$ cat src/rtl/engine_alu_ops_result_buffer_pkg.sv
// Shared types and constants for the ALU engine result buffer.
//   EnginePacketData            - kernel result packet (passed through unmodified)
//   EngineAluResultBufferStatus - occupancy/overflow/counter bundle for the CSR path
package engine_alu_ops_result_buffer_pkg;

  localparam int unsigned ENGINE_ALU_RESULT_BUFFER_DEPTH = 16;
  localparam int unsigned ENGINE_ALU_KERNEL_LATENCY      = 3;
  localparam int unsigned ENGINE_ALU_RESULT_BUFFER_CNT_W = 32;
  localparam int unsigned ENGINE_ALU_RESULT_BUFFER_OCC_W =
    $clog2(ENGINE_ALU_RESULT_BUFFER_DEPTH) + 1;

  typedef struct packed {
    logic [3:0][31:0] field;
  } EnginePacketData;

  typedef struct packed {
    logic [ENGINE_ALU_RESULT_BUFFER_OCC_W-1:0] occupancy;
    logic                                      overflow;
    logic [ENGINE_ALU_RESULT_BUFFER_CNT_W-1:0] accepted_count;
  } EngineAluResultBufferStatus;

endpackage

$ cat src/rtl/engine_alu_ops_result_fifo_core.sv
// Generic register FIFO with first-word fall-through read port.
//   clk_i, rst_ni   - clock, asynchronous active-low reset
//   clear_i         - synchronous flush, overrides push/pop
//   push_i, wdata_i - write strobe and data (caller guarantees not full unless popping)
//   pop_i           - read strobe (caller guarantees not empty)
//   rdata_o         - head entry, '0 while empty
//   occupancy_o     - entry count; empty_o / full_o derived from it
module engine_alu_ops_result_fifo_core #(
  parameter int unsigned DEPTH = 16,
  parameter int unsigned W     = 8
) (
  input  logic                       clk_i,
  input  logic                       rst_ni,
  input  logic                       clear_i,
  input  logic                       push_i,
  input  logic [W-1:0]               wdata_i,
  input  logic                       pop_i,
  output logic [W-1:0]               rdata_o,
  output logic [$clog2(DEPTH):0]     occupancy_o,
  output logic                       empty_o,
  output logic                       full_o
);

  localparam int unsigned AW = $clog2(DEPTH);

  logic [W-1:0]  mem_q [DEPTH];
  logic [AW-1:0] wr_ptr_q, wr_ptr_d;
  logic [AW-1:0] rd_ptr_q, rd_ptr_d;
  logic [AW:0]   count_q, count_d;

  always_comb begin
    wr_ptr_d = wr_ptr_q;
    rd_ptr_d = rd_ptr_q;
    count_d  = count_q;
    if (clear_i) begin
      wr_ptr_d = '0;
      rd_ptr_d = '0;
      count_d  = '0;
    end else begin
      // Pointers are exactly AW bits so they wrap at DEPTH without compare logic.
      if (push_i) wr_ptr_d = wr_ptr_q + AW'(1);
      if (pop_i)  rd_ptr_d = rd_ptr_q + AW'(1);
      count_d = count_q + (AW+1)'(push_i) - (AW+1)'(pop_i);
    end
  end

  always_ff @(posedge clk_i or negedge rst_ni) begin
    if (!rst_ni) begin
      wr_ptr_q <= '0;
      rd_ptr_q <= '0;
      count_q  <= '0;
    end else begin
      wr_ptr_q <= wr_ptr_d;
      rd_ptr_q <= rd_ptr_d;
      count_q  <= count_d;
    end
  end

  // Storage needs no reset; reads are masked while empty.
  always_ff @(posedge clk_i) begin
    if (push_i && !clear_i) mem_q[wr_ptr_q] <= wdata_i;
  end

  assign occupancy_o = count_q;
  assign empty_o     = (count_q == '0);
  assign full_o      = (count_q == (AW+1)'(DEPTH));
  assign rdata_o     = empty_o ? '0 : mem_q[rd_ptr_q];

endmodule

$ cat src/rtl/engine_alu_ops_result_buffer.sv
// Captures every flagged ALU-kernel result into a FIFO and presents it on a
// valid/ready interface. A registered early stall throttles the kernel so that
// packets already in its pipeline always find space.
//   ap_clk, ap_rst_n     - clock, asynchronous active-low reset
//   clear                - synchronous flush (priority over push/pop)
//   in_valid, in_data    - kernel result flag and packet (no backpressure)
//   out_valid, out_data  - head entry, first-word fall-through
//   out_ready            - consumer takes the head this cycle
//   upstream_stall       - registered; occupancy has reached DEPTH-STALL_SLACK
//   occupancy            - entry count
//   overflow             - sticky; a packet arrived while full and not popping
//   accepted_count       - packets written since reset/clear, wrapping
module engine_alu_ops_result_buffer
  import engine_alu_ops_result_buffer_pkg::*;
#(
  parameter int unsigned DEPTH       = ENGINE_ALU_RESULT_BUFFER_DEPTH,
  parameter int unsigned STALL_SLACK = ENGINE_ALU_KERNEL_LATENCY + 1,
  parameter int unsigned CNT_W       = ENGINE_ALU_RESULT_BUFFER_CNT_W
) (
  input  logic                   ap_clk,
  input  logic                   ap_rst_n,
  input  logic                   clear,
  input  logic                   in_valid,
  input  EnginePacketData        in_data,
  output logic                   out_valid,
  output EnginePacketData        out_data,
  input  logic                   out_ready,
  output logic                   upstream_stall,
  output logic [$clog2(DEPTH):0] occupancy,
  output logic                   overflow,
  output logic [CNT_W-1:0]       accepted_count
);

  localparam int unsigned AW = $clog2(DEPTH);

  if (DEPTH < 8 || (DEPTH & (DEPTH - 1)) != 0) begin : g_bad_depth
    $error("DEPTH must be a power of two and at least 8");
  end
  if (STALL_SLACK >= DEPTH) begin : g_bad_slack
    $error("STALL_SLACK must be smaller than DEPTH");
  end

  logic            fifo_empty, fifo_full;
  logic            push, pop;
  logic [AW:0]     occ_q;
  logic [AW:0]     occ_next;
  logic            stall_q, stall_d;
  logic            overflow_q, overflow_d;
  logic [CNT_W-1:0] cnt_q, cnt_d;

  // clear masks both handshakes so nothing is stored or counted that cycle.
  assign pop  = !fifo_empty && out_ready && !clear;
  assign push = in_valid && (!fifo_full || pop) && !clear;

  engine_alu_ops_result_fifo_core #(
    .DEPTH (DEPTH),
    .W     ($bits(EnginePacketData))
  ) u_fifo (
    .clk_i       (ap_clk),
    .rst_ni      (ap_rst_n),
    .clear_i     (clear),
    .push_i      (push),
    .wdata_i     (in_data),
    .pop_i       (pop),
    .rdata_o     (out_data),
    .occupancy_o (occ_q),
    .empty_o     (fifo_empty),
    .full_o      (fifo_full)
  );

  assign occ_next = occ_q + (AW+1)'(push) - (AW+1)'(pop);

  always_comb begin
    stall_d    = stall_q;
    overflow_d = overflow_q;
    cnt_d      = cnt_q;
    if (clear) begin
      stall_d    = 1'b0;
      overflow_d = 1'b0;
      cnt_d      = '0;
    end else begin
      stall_d = (occ_next >= (AW+1)'(DEPTH - STALL_SLACK));
      if (in_valid && !push) overflow_d = 1'b1;
      if (push)              cnt_d      = cnt_q + CNT_W'(1);
    end
  end

  always_ff @(posedge ap_clk or negedge ap_rst_n) begin
    if (!ap_rst_n) begin
      stall_q    <= 1'b0;
      overflow_q <= 1'b0;
      cnt_q      <= '0;
    end else begin
      stall_q    <= stall_d;
      overflow_q <= overflow_d;
      cnt_q      <= cnt_d;
    end
  end

  assign out_valid      = !fifo_empty;
  assign occupancy      = occ_q;
  assign upstream_stall = stall_q;
  assign overflow       = overflow_q;
  assign accepted_count = cnt_q;

endmodule

$ cat config.mk
export PLATFORM = ihp-sg13g2
export DESIGN_NAME = engine_alu_ops_result_buffer
export DESIGN_NICKNAME = d
export VERILOG_FILES = /design/src/rtl/engine_alu_ops_result_buffer_pkg.sv /design/src/rtl/engine_alu_ops_result_fifo_core.sv /design/src/rtl/engine_alu_ops_result_buffer.sv
export SDC_FILE = /design/constraint.sdc
export NUM_CORES = 2
export LEC_CHECK = 0
export BUFFER_PORTS_ARGS = -buffer_cell sg13g2_buf_2
export CAP_MARGIN = 20
export CORE_MARGIN = 18
export CORE_UTILIZATION = 60
export DETAILED_ROUTE_END_ITERATION = 7
export GPL_TIMING_DRIVEN = 1
export HOLD_SLACK_MARGIN = 0.1
export PLACE_DENSITY = 0.87
export SLEW_MARGIN = 10
export SYNTH_ARGS = -nofsm -noshare
export SYNTH_HDL_FRONTEND = slang
export SYNTH_SLANG_ARGS = --single-unit
$ cat constraint.sdc
create_clock -name ap_clk -period 2 [get_ports ap_clk]
set_input_delay 0.4 -clock ap_clk [delete_from_list [all_inputs] [get_ports ap_clk]]
set_output_delay 0.4 -clock ap_clk [all_outputs]
set_load 0.05 [all_outputs]
$ cat ihp-sg13g2_excerpts/config.mk
# From ihp-sg13g2/config.mk (excerpt)
# The design's config.mk overrides what is set with ?=.
export DONT_USE_CELLS += \
sg13g2_lgcp_1 \
sg13g2_sighold \
sg13g2_slgcp_1 \
sg13g2_dfrbp_2
export CORE_MARGIN ?= 17.5
export PLACE_DENSITY ?= 0.65
export MIN_ROUTING_LAYER    ?= Metal2
export MAX_ROUTING_LAYER    ?= Metal5
$ cat ihp-sg13g2_excerpts/tech.lef
# From ihp-sg13g2/lef/sg13g2_tech.lef (excerpt)
LAYER Metal1
  TYPE ROUTING ;
  DIRECTION HORIZONTAL ;
  PITCH 0.42 ;
  WIDTH 0.16 ;
END Metal1
LAYER Metal2
  TYPE ROUTING ;
  DIRECTION VERTICAL ;
  PITCH 0.48 ;
  WIDTH 0.20 ;
END Metal2
LAYER Metal3
  TYPE ROUTING ;
  DIRECTION HORIZONTAL ;
  PITCH 0.42 ;
  WIDTH 0.20 ;
END Metal3
LAYER Metal4
  TYPE ROUTING ;
  DIRECTION VERTICAL ;
  PITCH 0.48 ;
  WIDTH 0.20 ;
END Metal4
LAYER Metal5
  TYPE ROUTING ;
  DIRECTION HORIZONTAL ;
  PITCH 0.42 ;
  WIDTH 0.20 ;
END Metal5
# From ihp-sg13g2/lef/sg13g2_stdcell.lef (excerpt)
SITE CoreSite
  CLASS CORE ;
  SIZE 0.48 BY 3.78 ;
END CoreSite
$ cat ihp-sg13g2_excerpts/setRC.tcl
# From ihp-sg13g2/setRC.tcl (excerpt)
# kohm/um and pF/um, for estimates until the routed wires are extracted.
set_layer_rc -layer Metal2 -resistance 2.53519E-03 -capacitance 1.69121E-04
set_layer_rc -layer Metal3 -resistance 1.54329E-03 -capacitance 1.82832E-04
set_layer_rc -layer Metal4 -resistance 6.31424E-04 -capacitance 1.66454E-04
set_layer_rc -layer Metal5 -resistance 6.84051E-04 -capacitance 8.57431E-05
set_wire_rc -signal -resistance 2.07259E-03 -capacitance 1.73072E-04
set_wire_rc -clock -resistance 2.48603E-03 -capacitance 1.44812E-04
$ cat ihp-sg13g2_excerpts/cells.lib
/* An excerpt, not the whole library; the values are those that the flow read. Cells: for some kinds
   of gate, the type with the most total area after synthesis. Some cells of the worst setup path
   after synthesis are included. Some of that path's arcs have their delay table, with only the
   index points near the path's slews and loads. Where several tables fit an arc's edges, the
   slowest sets its delay; tables that set no delay on this path are left out. Further tables are
   examples, with their first few index points only. Everything else is left out. */
/* ihp-sg13g2/lib/sg13g2_stdcell_typ_1p20V_25C.lib */
library (sg13g2_stdcell_typ_1p20V_25C) {
  delay_model : table_lookup;
  capacitive_load_unit (1,pf);
  leakage_power_unit : "1pW";
  time_unit : "1ns";
  voltage_unit : "1V";
  nom_temperature : 25;
  nom_voltage : 1.2;
  operating_conditions (sg13g2_stdcell_typ_1p20V_25C) {
    process : 1;
    temperature : 25;
    voltage : 1.2;
  }
  lu_table_template (TIMING_DELAY_7x7ds1) {
    variable_1 : input_net_transition;
    variable_2 : total_output_net_capacitance;
  }
  power_lut_template (passive_POWER_7x1ds1) {
    variable_1 : input_transition_time;
  }
  cell (sg13g2_a22oi_1) {
    area : 10.8486;
    cell_leakage_power : 138.865;
    pin (Y) {
      direction : "output";
      function : "!((A1*A2)+(B1*B2))";
      max_capacitance : 0.3;
      timing () {
        related_pin : "B2";
        timing_sense : negative_unate;
        timing_type : combinational;
        when : "(A1 * !A2)";
        cell_rise (TIMING_DELAY_7x7ds1) {
          index_1 ("0.0186, 0.0966, 0.174");
          index_2 ("0.001, 0.0234, 0.039");
          values ( \
            "0.0488768, 0.181292, 0.271338", \
            "0.0767183, 0.216653, 0.307048", \
            "0.0944001, 0.250369, 0.341671" \
          );
        }
      }
    }
    pin (A1) {
      direction : "input";
      capacitance : 0.00310361;
    }
    pin (A2) {
      direction : "input";
      capacitance : 0.00309569;
    }
    pin (B1) {
      direction : "input";
      capacitance : 0.00303787;
    }
    pin (B2) {
      direction : "input";
      capacitance : 0.00301539;
    }
  }
  cell (sg13g2_and2_1) {
    area : 9.072;
    pin (X) {
      direction : "output";
      function : "(A*B)";
      max_capacitance : 0.3;
      timing () {
        related_pin : "B";
        timing_sense : positive_unate;
        timing_type : combinational;
        cell_fall (TIMING_DELAY_7x7ds1) {
          index_1 ("0.0186, 0.0966, 0.174");
          index_2 ("0.001, 0.0234");
          values ( \
            "0.0614448, 0.117965", \
            "0.0973659, 0.155017", \
            "0.120862, 0.179861" \
          );
        }
      }
    }
    pin (A) {
      direction : "input";
      capacitance : 0.00254256;
    }
    pin (B) {
      direction : "input";
      capacitance : 0.00253612;
    }
  }
  cell (sg13g2_buf_16) {
    area : 45.36;
    cell_leakage_power : 1385.39;
    pin (X) {
      direction : "output";
      function : "A";
      max_capacitance : 4.8;
    }
    pin (A) {
      direction : "input";
      capacitance : 0.0170499;
    }
  }
  cell (sg13g2_buf_4) {
    area : 14.5152;
    pin (X) {
      direction : "output";
      function : "A";
      max_capacitance : 1.2;
      timing () {
        related_pin : "A";
        timing_sense : positive_unate;
        timing_type : combinational;
        cell_fall (TIMING_DELAY_7x7ds1) {
          index_1 ("0.0186, 0.0966");
          index_2 ("0.001, 0.0936");
          values ( \
            "0.0624446, 0.126646", \
            "0.0998451, 0.165055" \
          );
        }
      }
    }
    pin (A) {
      direction : "input";
      capacitance : 0.00370215;
    }
  }
  cell (sg13g2_dfrbpq_1) {
    area : 48.9888;
    cell_leakage_power : 510.516;
    pin (Q) {
      direction : "output";
      function : "IQ";
      max_capacitance : 0.3;
      timing () {
        related_pin : "CLK";
        timing_sense : non_unate;
        timing_type : rising_edge;
        cell_fall (TIMING_DELAY_7x7ds1) {
          index_1 ("0.0186, 0.0966");
          index_2 ("0.039, 0.0648, 0.108, 0.18");
          values ( \
            "0.243731, 0.300859, 0.396453, 0.555453", \
            "0.281603, 0.338701, 0.434144, 0.593605" \
          );
        }
      }
    }
    pin (CLK) {
      direction : "input";
      capacitance : 0.00276968;
      internal_power () {
        rise_power (passive_POWER_7x1ds1) {
          index_1 ("0.0186, 0.0966");
          values ( \
            "0.0110468, 0.0106605" \
          );
        }
      }
    }
    pin (D) {
      direction : "input";
      capacitance : 0.00141962;
    }
    pin (RESET_B) {
      direction : "input";
      capacitance : 0.00508666;
    }
    ff (IQ,IQN) {
      clear : "RESET_B'";
      clocked_on : "CLK";
      next_state : "D";
    }
  }
  cell (sg13g2_inv_1) {
    area : 5.4432;
    pin (Y) {
      direction : "output";
      function : "!(A)";
      max_capacitance : 0.3;
      timing () {
        related_pin : "A";
        timing_sense : negative_unate;
        timing_type : combinational;
        cell_fall (TIMING_DELAY_7x7ds1) {
          index_1 ("0.0186, 0.0966, 0.174");
          index_2 ("0.039, 0.0648");
          values ( \
            "0.106608, 0.163526", \
            "0.155482, 0.21366", \
            "0.196172, 0.259858" \
          );
        }
      }
    }
    pin (A) {
      direction : "input";
      capacitance : 0.00286745;
    }
  }
  cell (sg13g2_mux2_1) {
    area : 18.144;
    cell_leakage_power : 246.339;
    pin (X) {
      direction : "output";
      function : "(!S*A0)+(S*A1)";
      max_capacitance : 0.3;
    }
    pin (A0) {
      direction : "input";
      capacitance : 0.00278055;
    }
    pin (A1) {
      direction : "input";
      capacitance : 0.00288461;
    }
    pin (S) {
      direction : "input";
      capacitance : 0.00505031;
    }
  }
  cell (sg13g2_nand2_1) {
    area : 7.2576;
    pin (Y) {
      direction : "output";
      function : "!(A*B)";
      max_capacitance : 0.3;
      timing () {
        related_pin : "B";
        timing_sense : negative_unate;
        timing_type : combinational;
        cell_fall (TIMING_DELAY_7x7ds1) {
          index_1 ("0.174, 0.3294, 0.6408");
          index_2 ("0.001, 0.0234, 0.039");
          values ( \
            "0.0739712, 0.196359, 0.264002", \
            "0.0923331, 0.247586, 0.323694", \
            "0.116725, 0.327295, 0.421046" \
          );
        }
      }
    }
    pin (A) {
      direction : "input";
      capacitance : 0.00288593;
    }
    pin (B) {
      direction : "input";
      capacitance : 0.00297812;
    }
  }
  cell (sg13g2_nor4_2) {
    area : 21.7728;
    pin (Y) {
      direction : "output";
      function : "!(A+B+C+D)";
      max_capacitance : 0.6;
      timing () {
        related_pin : "A";
        timing_sense : negative_unate;
        timing_type : combinational;
        cell_rise (TIMING_DELAY_7x7ds1) {
          index_1 ("0.0186, 0.0966, 0.174");
          index_2 ("0.001, 0.0468");
          values ( \
            "0.111204, 0.386114", \
            "0.13666, 0.41212", \
            "0.153314, 0.431654" \
          );
        }
      }
    }
    pin (A) {
      direction : "input";
      capacitance : 0.00575888;
    }
    pin (B) {
      direction : "input";
      capacitance : 0.00571716;
    }
    pin (C) {
      direction : "input";
      capacitance : 0.00567206;
    }
    pin (D) {
      direction : "input";
      capacitance : 0.00553397;
    }
  }
}
# Yosys cells after proc, flatten, opt, wreduce, memory -nomap -nowiden
# Memories as Yosys holds them, arrays and structs flattened.
# Index checks and enable logic that the tools add are counted.
[word_totals]
ff_bits = 47
latchBits = 0
mem_bits_rw = 2048
romBits = 0
in_bits = 133
out_inout_bits = 168
n_memories = 1
[classes]
add_sub_neg = 5
mul = 0
div = 0
magnitude_cmp = 1
n_eq_ne = 1
n_shift = 0
n_mux = 13
bitwise_logic = 0
reduce_logical = 15
[memory_table]
columns = ["name", "words", "width", "read_ports", "rd_ports_with_merged_regs", "write_ports", "line", "source"]
rows = [
  ["u_fifo.mem_q", 16, 128, 1, 0, 1, "engine_alu_ops_result_fifo_core.sv:26", "logic [W-1:0] mem_q [DEPTH];"],
]
[op_table]
columns = ["operator", "count"]
rows = [
  ["$mux 128", 1],
  ["$mux 32", 2],
  ["$add 32x1->32 const B", 1],
  ["$mux 4", 4],
  ["$add 4x1->4 const B", 2],
  ["$logic_and 1x1->1", 6],
  ["$reduce_bool 2->1", 3],
  ["$add 5x1->5", 1],
  ["$eq 5x5->1 const B", 1],
  ["$ge 5x4->1 const B", 1],
  ["$logic_not 5->1", 1],
  ["$mux 1", 5],
  ["$mux 5", 1],
  ["$sub 5x1->5", 1],
  ["$logic_not 1->1", 4],
  ["$logic_or 1x1->1", 1],
]

# Depth between registers and ports, before layout
[logic_depth]
depth_word = 11
depth_mapped = 11
ltp_nobuf = 5

# Cells and area by module
# From an unflattened synthesis, not the netlist that was laid out.
[hier_totals]
hier_cells = 6276
hier_area_um2 = 179155.3
[by_module_without_submodules]
columns = ["module", "n_inst", "cells_per_inst", "area_per_inst_um2"]
rows = [
  ["engine_alu_ops_result_fifo_core", 1, 6081, 175833.1],
  ["engine_alu_ops_result_buffer", 1, 195, 3322.2],
]

# Worst setup path before layout
# OpenSTA, ideal clock, no wires.
[synth_timing]
kind = "register -> output"
from = "register u_fifo.count_q[2] (netlist: u_fifo.occupancy_o[2])"
to = "output out_data[10] (netlist bit)"
arrival_ns = 1.434
t_required_ns = 1.600
setup_slack_ns = 0.166
path_stages_with_launch = 11
path_buffers = 5
path_cell_list = "dfrbpq_1 -> buf_16 -> nor4_2 -> nand2_1 -> buf_4 -> and2_1 -> buf_4 -> buf_4 -> buf_4 -> a22oi_1 -> inv_1"
[synth_rtl]
columns = ["element", "line", "source"]
rows = [
  ["start: declaration", "engine_alu_ops_result_fifo_core.sv:29", "logic [AW:0] count_q, count_d;"],
  ["start signal: assignment", "engine_alu_ops_result_fifo_core.sv:55", "count_q <= count_d;"],
  ["end: declaration", "engine_alu_ops_result_buffer.sv:26", "output EnginePacketData out_data,"],
]

# Cells and area after synthesis, for the excerpt's cell types
[synth_cells_by_type]
columns = ["cell", "count", "area_um2"]
rows = [
  ["dfrbpq_1", 2095, 102631.5],
  ["mux2_1", 2308, 41876.4],
  ["buf_16", 121, 5488.6],
  ["a22oi_1", 128, 1388.6],
  ["buf_4", 61, 885.4],
  ["inv_1", 135, 734.8],
  ["nand2_1", 14, 101.6],
  ["and2_1", 8, 72.6],
  ["nor4_2", 2, 43.5],
  ["other types (28)", 1284, 27399.3],
  ["all cells", 6156, 180622.3],
]

# Cell delays on the worst setup path before layout
# OpenSTA, ideal clock, no wires.
[synth_path_start]
kind = "register -> output"
launch_clock_arrival_ns = 0.0000
[synth_arcs]
columns = ["cell", "arc", "edges", "input_slew_ns", "output_load_pF", "arc_delay_ns"]
rows = [
  ["dfrbpq_1", "CLK to Q", "rise to fall", 0.0000, 0.0668, 0.2962],
  ["buf_16", "A to X", "fall to fall", 0.2079, 0.0197, 0.1361],
  ["nor4_2", "A to Y", "fall to rise", 0.0279, 0.0182, 0.2174],
  ["nand2_1", "B to Y", "rise to fall", 0.2120, 0.0036, 0.0933],
  ["buf_4", "A to X", "fall to fall", 0.0560, 0.0611, 0.1224],
  ["and2_1", "B to X", "fall to fall", 0.0607, 0.0036, 0.0873],
  ["buf_4", "A to X", "fall to fall", 0.0238, 0.0197, 0.0779],
  ["buf_4", "A to X", "fall to fall", 0.0302, 0.0248, 0.0845],
  ["buf_4", "A to X", "fall to fall", 0.0340, 0.0295, 0.0897],
  ["a22oi_1", "B2 to Y", "fall to rise", 0.0376, 0.0029, 0.0672],
  ["inv_1", "A to Y", "rise to fall", 0.0672, 0.0500, 0.1617],
]
[synth_capture]
arrival_ns = 1.4335
t_required_ns = 1.6000
setup_slack_ns = 0.1665

==> impl_metrics.ini <==
[status]
status = complete, but fails checks
violations = fanout limit, setup timing

[synth]
synth-seq-area-share_pct = 56.8
synth_top_area_share_pct = 56.8
synth_area_leaders = dfrbpq_1 57%, mux2_1 23%, mux4_1 11%
synth_flop_cell = dfrbpq_1
synth_area_um2 = 181000
yosys_warnings = 1
ys_seq_elements = 2095
synth_top_cell_by_area = dfrbpq_1
synth_common_cells = 2,308 x mux2_1, 2,095 x dfrbpq_1, 512 x mux4_1, 381 x buf_1, 135 x inv_1
avgSynthCellArea_um2 = 29.3
netlist-cell-type-count = 37
synth_most_common_cell = mux2_1
syn_inst = 6156

[critical_path]
slowest_stage = dfrbpq_2
worstSetupEndpointType = primary output
worst-setup-path-type = flip-flop to primary output
crit_chain = buf_8, buf_8, buf_8, buf_8, mux4_1, mux2_1, a22oi_1, inv_1, buf_4
crit_fanout = 8
cpMostUsedCell = buf_8
worstPathRequired_ns = 1.60
start_kind = flip-flop
worstPathArrival_ns = 1.94
cpPeakStageDelay_ns = 0.25

[route]
viasPerCell = 6.73
wl_metal2_mm = 221
vias = 62900
drcViolationCount = 0
metal4WireLength_mm = 21.3
drtPass1Iterations = 5
drt_iter0_markers = 4590
drt-total-wl_mm = 400
wl_metal3_mm = 157
ant_nets = 0
wl_per_cell_um = 42.7

[floorplan]
dieArea_um2 = 342000
n_tap_cell = 0
die_w_um = 585
rows = 144
core_area_um2 = 298000
ioPinCount = 301
start_util_pct = 60.5
die_h_um = 585

[sta]
finalCritPeriodShare_pct = 117
finalSetupViolations = 128
tns_ns = -29.14
worst_pin_slew_ns = 0.413
finalMaxSlewViolations = 0
rsz0062_at_grt = yes
hold_ws_ns = 0.220
hold_viol = 0
worst_slack_ns = -0.340
fmax_ghz = 0.427
drv_fanout = 2
final.min_clock_period_ns = 2.34
fin_skew_ns = 0.0216
max_slew_margin_pct = 83.5

[clock_network]
clock_tree.buffer_depth = 4
cts_tree = built
clock_latency_ns = 0.45
clkSinkCount = 2095
htreeDepth = 6
numCtsBuffers = 344
clk_pin_slew_worst_paths_ns = 0.03
cts-root-buf = buf_16

[global_route]
track_usage_pct = 13.5
grt_max_degree = 17
grt_pass1_wl_mm = 542
gr-total-overflow = 0
antenna_found_initial = 2
grt_pass1_vias = 64200

[worst_hold_path]
hold_path_class = primary input to flip-flop

[placement]
place_congestion = 0.490
port_buffers = 300
hpwl_mm = 247
dpl.cell_count = 8809
pre_cts_slack_ns = -0.0998

[power]
cellLeakagePower_uw = 6.99
irDropWorstVdd_mv = 9.26
totalPowerFinal_uw = 116000
pwr_density_cell_nw_per_um2 = 522

[flow_run]
maxCapViolCount = 0

[final_layout]
areaGrowthSynthToFinish_pct = 23.2
layout.nets = 9461
drive_gt1_share_pct = 15.1
instances_no_fill = 9351
[through the flow]
step / instance area [um^2] / utilization [%]
after global routing: 223000 / 74.6
final: 223000 / 74.6
after global placement: 198000 / 66.4
after CTS: 220000 / 73.6
after floorplan: 195000 / -
after detailed placement: 198000 / 66.4
[area by class of cell]
| type | count | area (um^2) |
|---|---|---|
| sequential | 2095 | 103000 |
| fill | 9573 | 75800 |
| multi-input combinational | 3182 | 65200 |
| timing repair buffer | 1522 | 22500 |
| clock buffer | 366 | 16600 |
| tie | 2048 | 14900 |
| inverter | 135 | 820 |
| clock inverter | 2 | 12.7 |
| antenna | 1 | 5.44 |
[per-layer routing]
metal / GRT usage [%] / part of all wire (%)
Metal2: 34.8 / 55
Metal5: 0 / 0.021
Metal3: 20.0 / 39
Metal4: 0.484 / 5.3
[cell families (layout without fill, tap and decap cells)]
logic type	after synthesis	in the layout	synth area share [%]
multiplexers	2820	2820	34.0
flip-flops	2095	2095	56.8
buffers and inverters	878	2025	7.09
AO/OA/AOI/OAI	170	170	0.988
AND/OR/NAND/NOR	165	165	0.891
XOR/XNOR	27	27	0.217
other	1	2049	0.00402
[power breakdown]
group	total [uW]	switching (uW)	internal, uW
clock network	40200	13600	26600
registers	62800	1500	61300
logic	13200	5550	7660
total	116000	20600	95500
[worst max-delay path: cells and delay by family, from the launching register on]
family                 cells  cell delay [ns]
buffers and inverters      6             0.71
multiplexers               2             0.38
AO/OA/AOI/OAI              1             0.12
flip-flops                 1             0.25
[placed cells by master, fill, tap and decap left out, types with 4 or more instances in the layout]
cell type	instances
mux2_2	4
buf_2	363
or3_1	14
dfrbpq_2	5
and4_1	5
a21oi_1	16
buf_1	456
buf_4	199
inv_2	48
xnor2_1	6
nor2b_1	6
nand2b_1	7
buf_8	324
nor2_1	37
tiehi	2048
nand4_1	17
and2_1	7
mux4_1	512
nor2_2	4
nor3_1	5
a22oi_1	128
nand3b_1	6
mux2_1	2304
dfrbpq_1	2090
dlygate4sd3_1	98
inv_1	89
and3_1	4
buf_16	448
o21ai_1	22
nand2_1	13
xor2_1	21
nand3_1	23
[repair_timing]
action	4_1_cts	5_1_grt
hold endpoints to repair	188	5
setup buffers	27	61
pin swaps	65	67
setup endpoints to repair	407	1040
gates cloned	0	0
hold buffers	95	3
resized for setup	466	256
[worst paths after layout]
check / cells past startpoint / from / slack [ns] / end
setup / recovery: 9 / u_fifo.rd_ptr_q[0] / -0.34 / out_data[124]
hold / removal: 2 / in_data[26] / 0.22 / u_fifo.mem_q[13][26]
setup reg to reg: 12 / u_fifo.occupancy_o[3] / 0.09 / u_fifo.mem_q[5][115]
hold reg to reg: 1 / u_fifo.mem_q[10][68] / 0.31 / u_fifo.mem_q[10][68]
max in group asynchronous: 3 / ap_rst_n / 1.27 / accepted_count[0]
min in group asynchronous: 2 / ap_rst_n / 0.43 / accepted_count[15]
[registers in the layout (all words and copies together), names as in the netlist]
name	count
accepted_count	32
overflow	1
u_fifo.mem_q	2048
u_fifo.occupancy_o	5
u_fifo.rd_ptr_q	4
u_fifo.wr_ptr_q	4
upstream_stall	1
No activity file was read; power rests on OpenSTA's default activity.
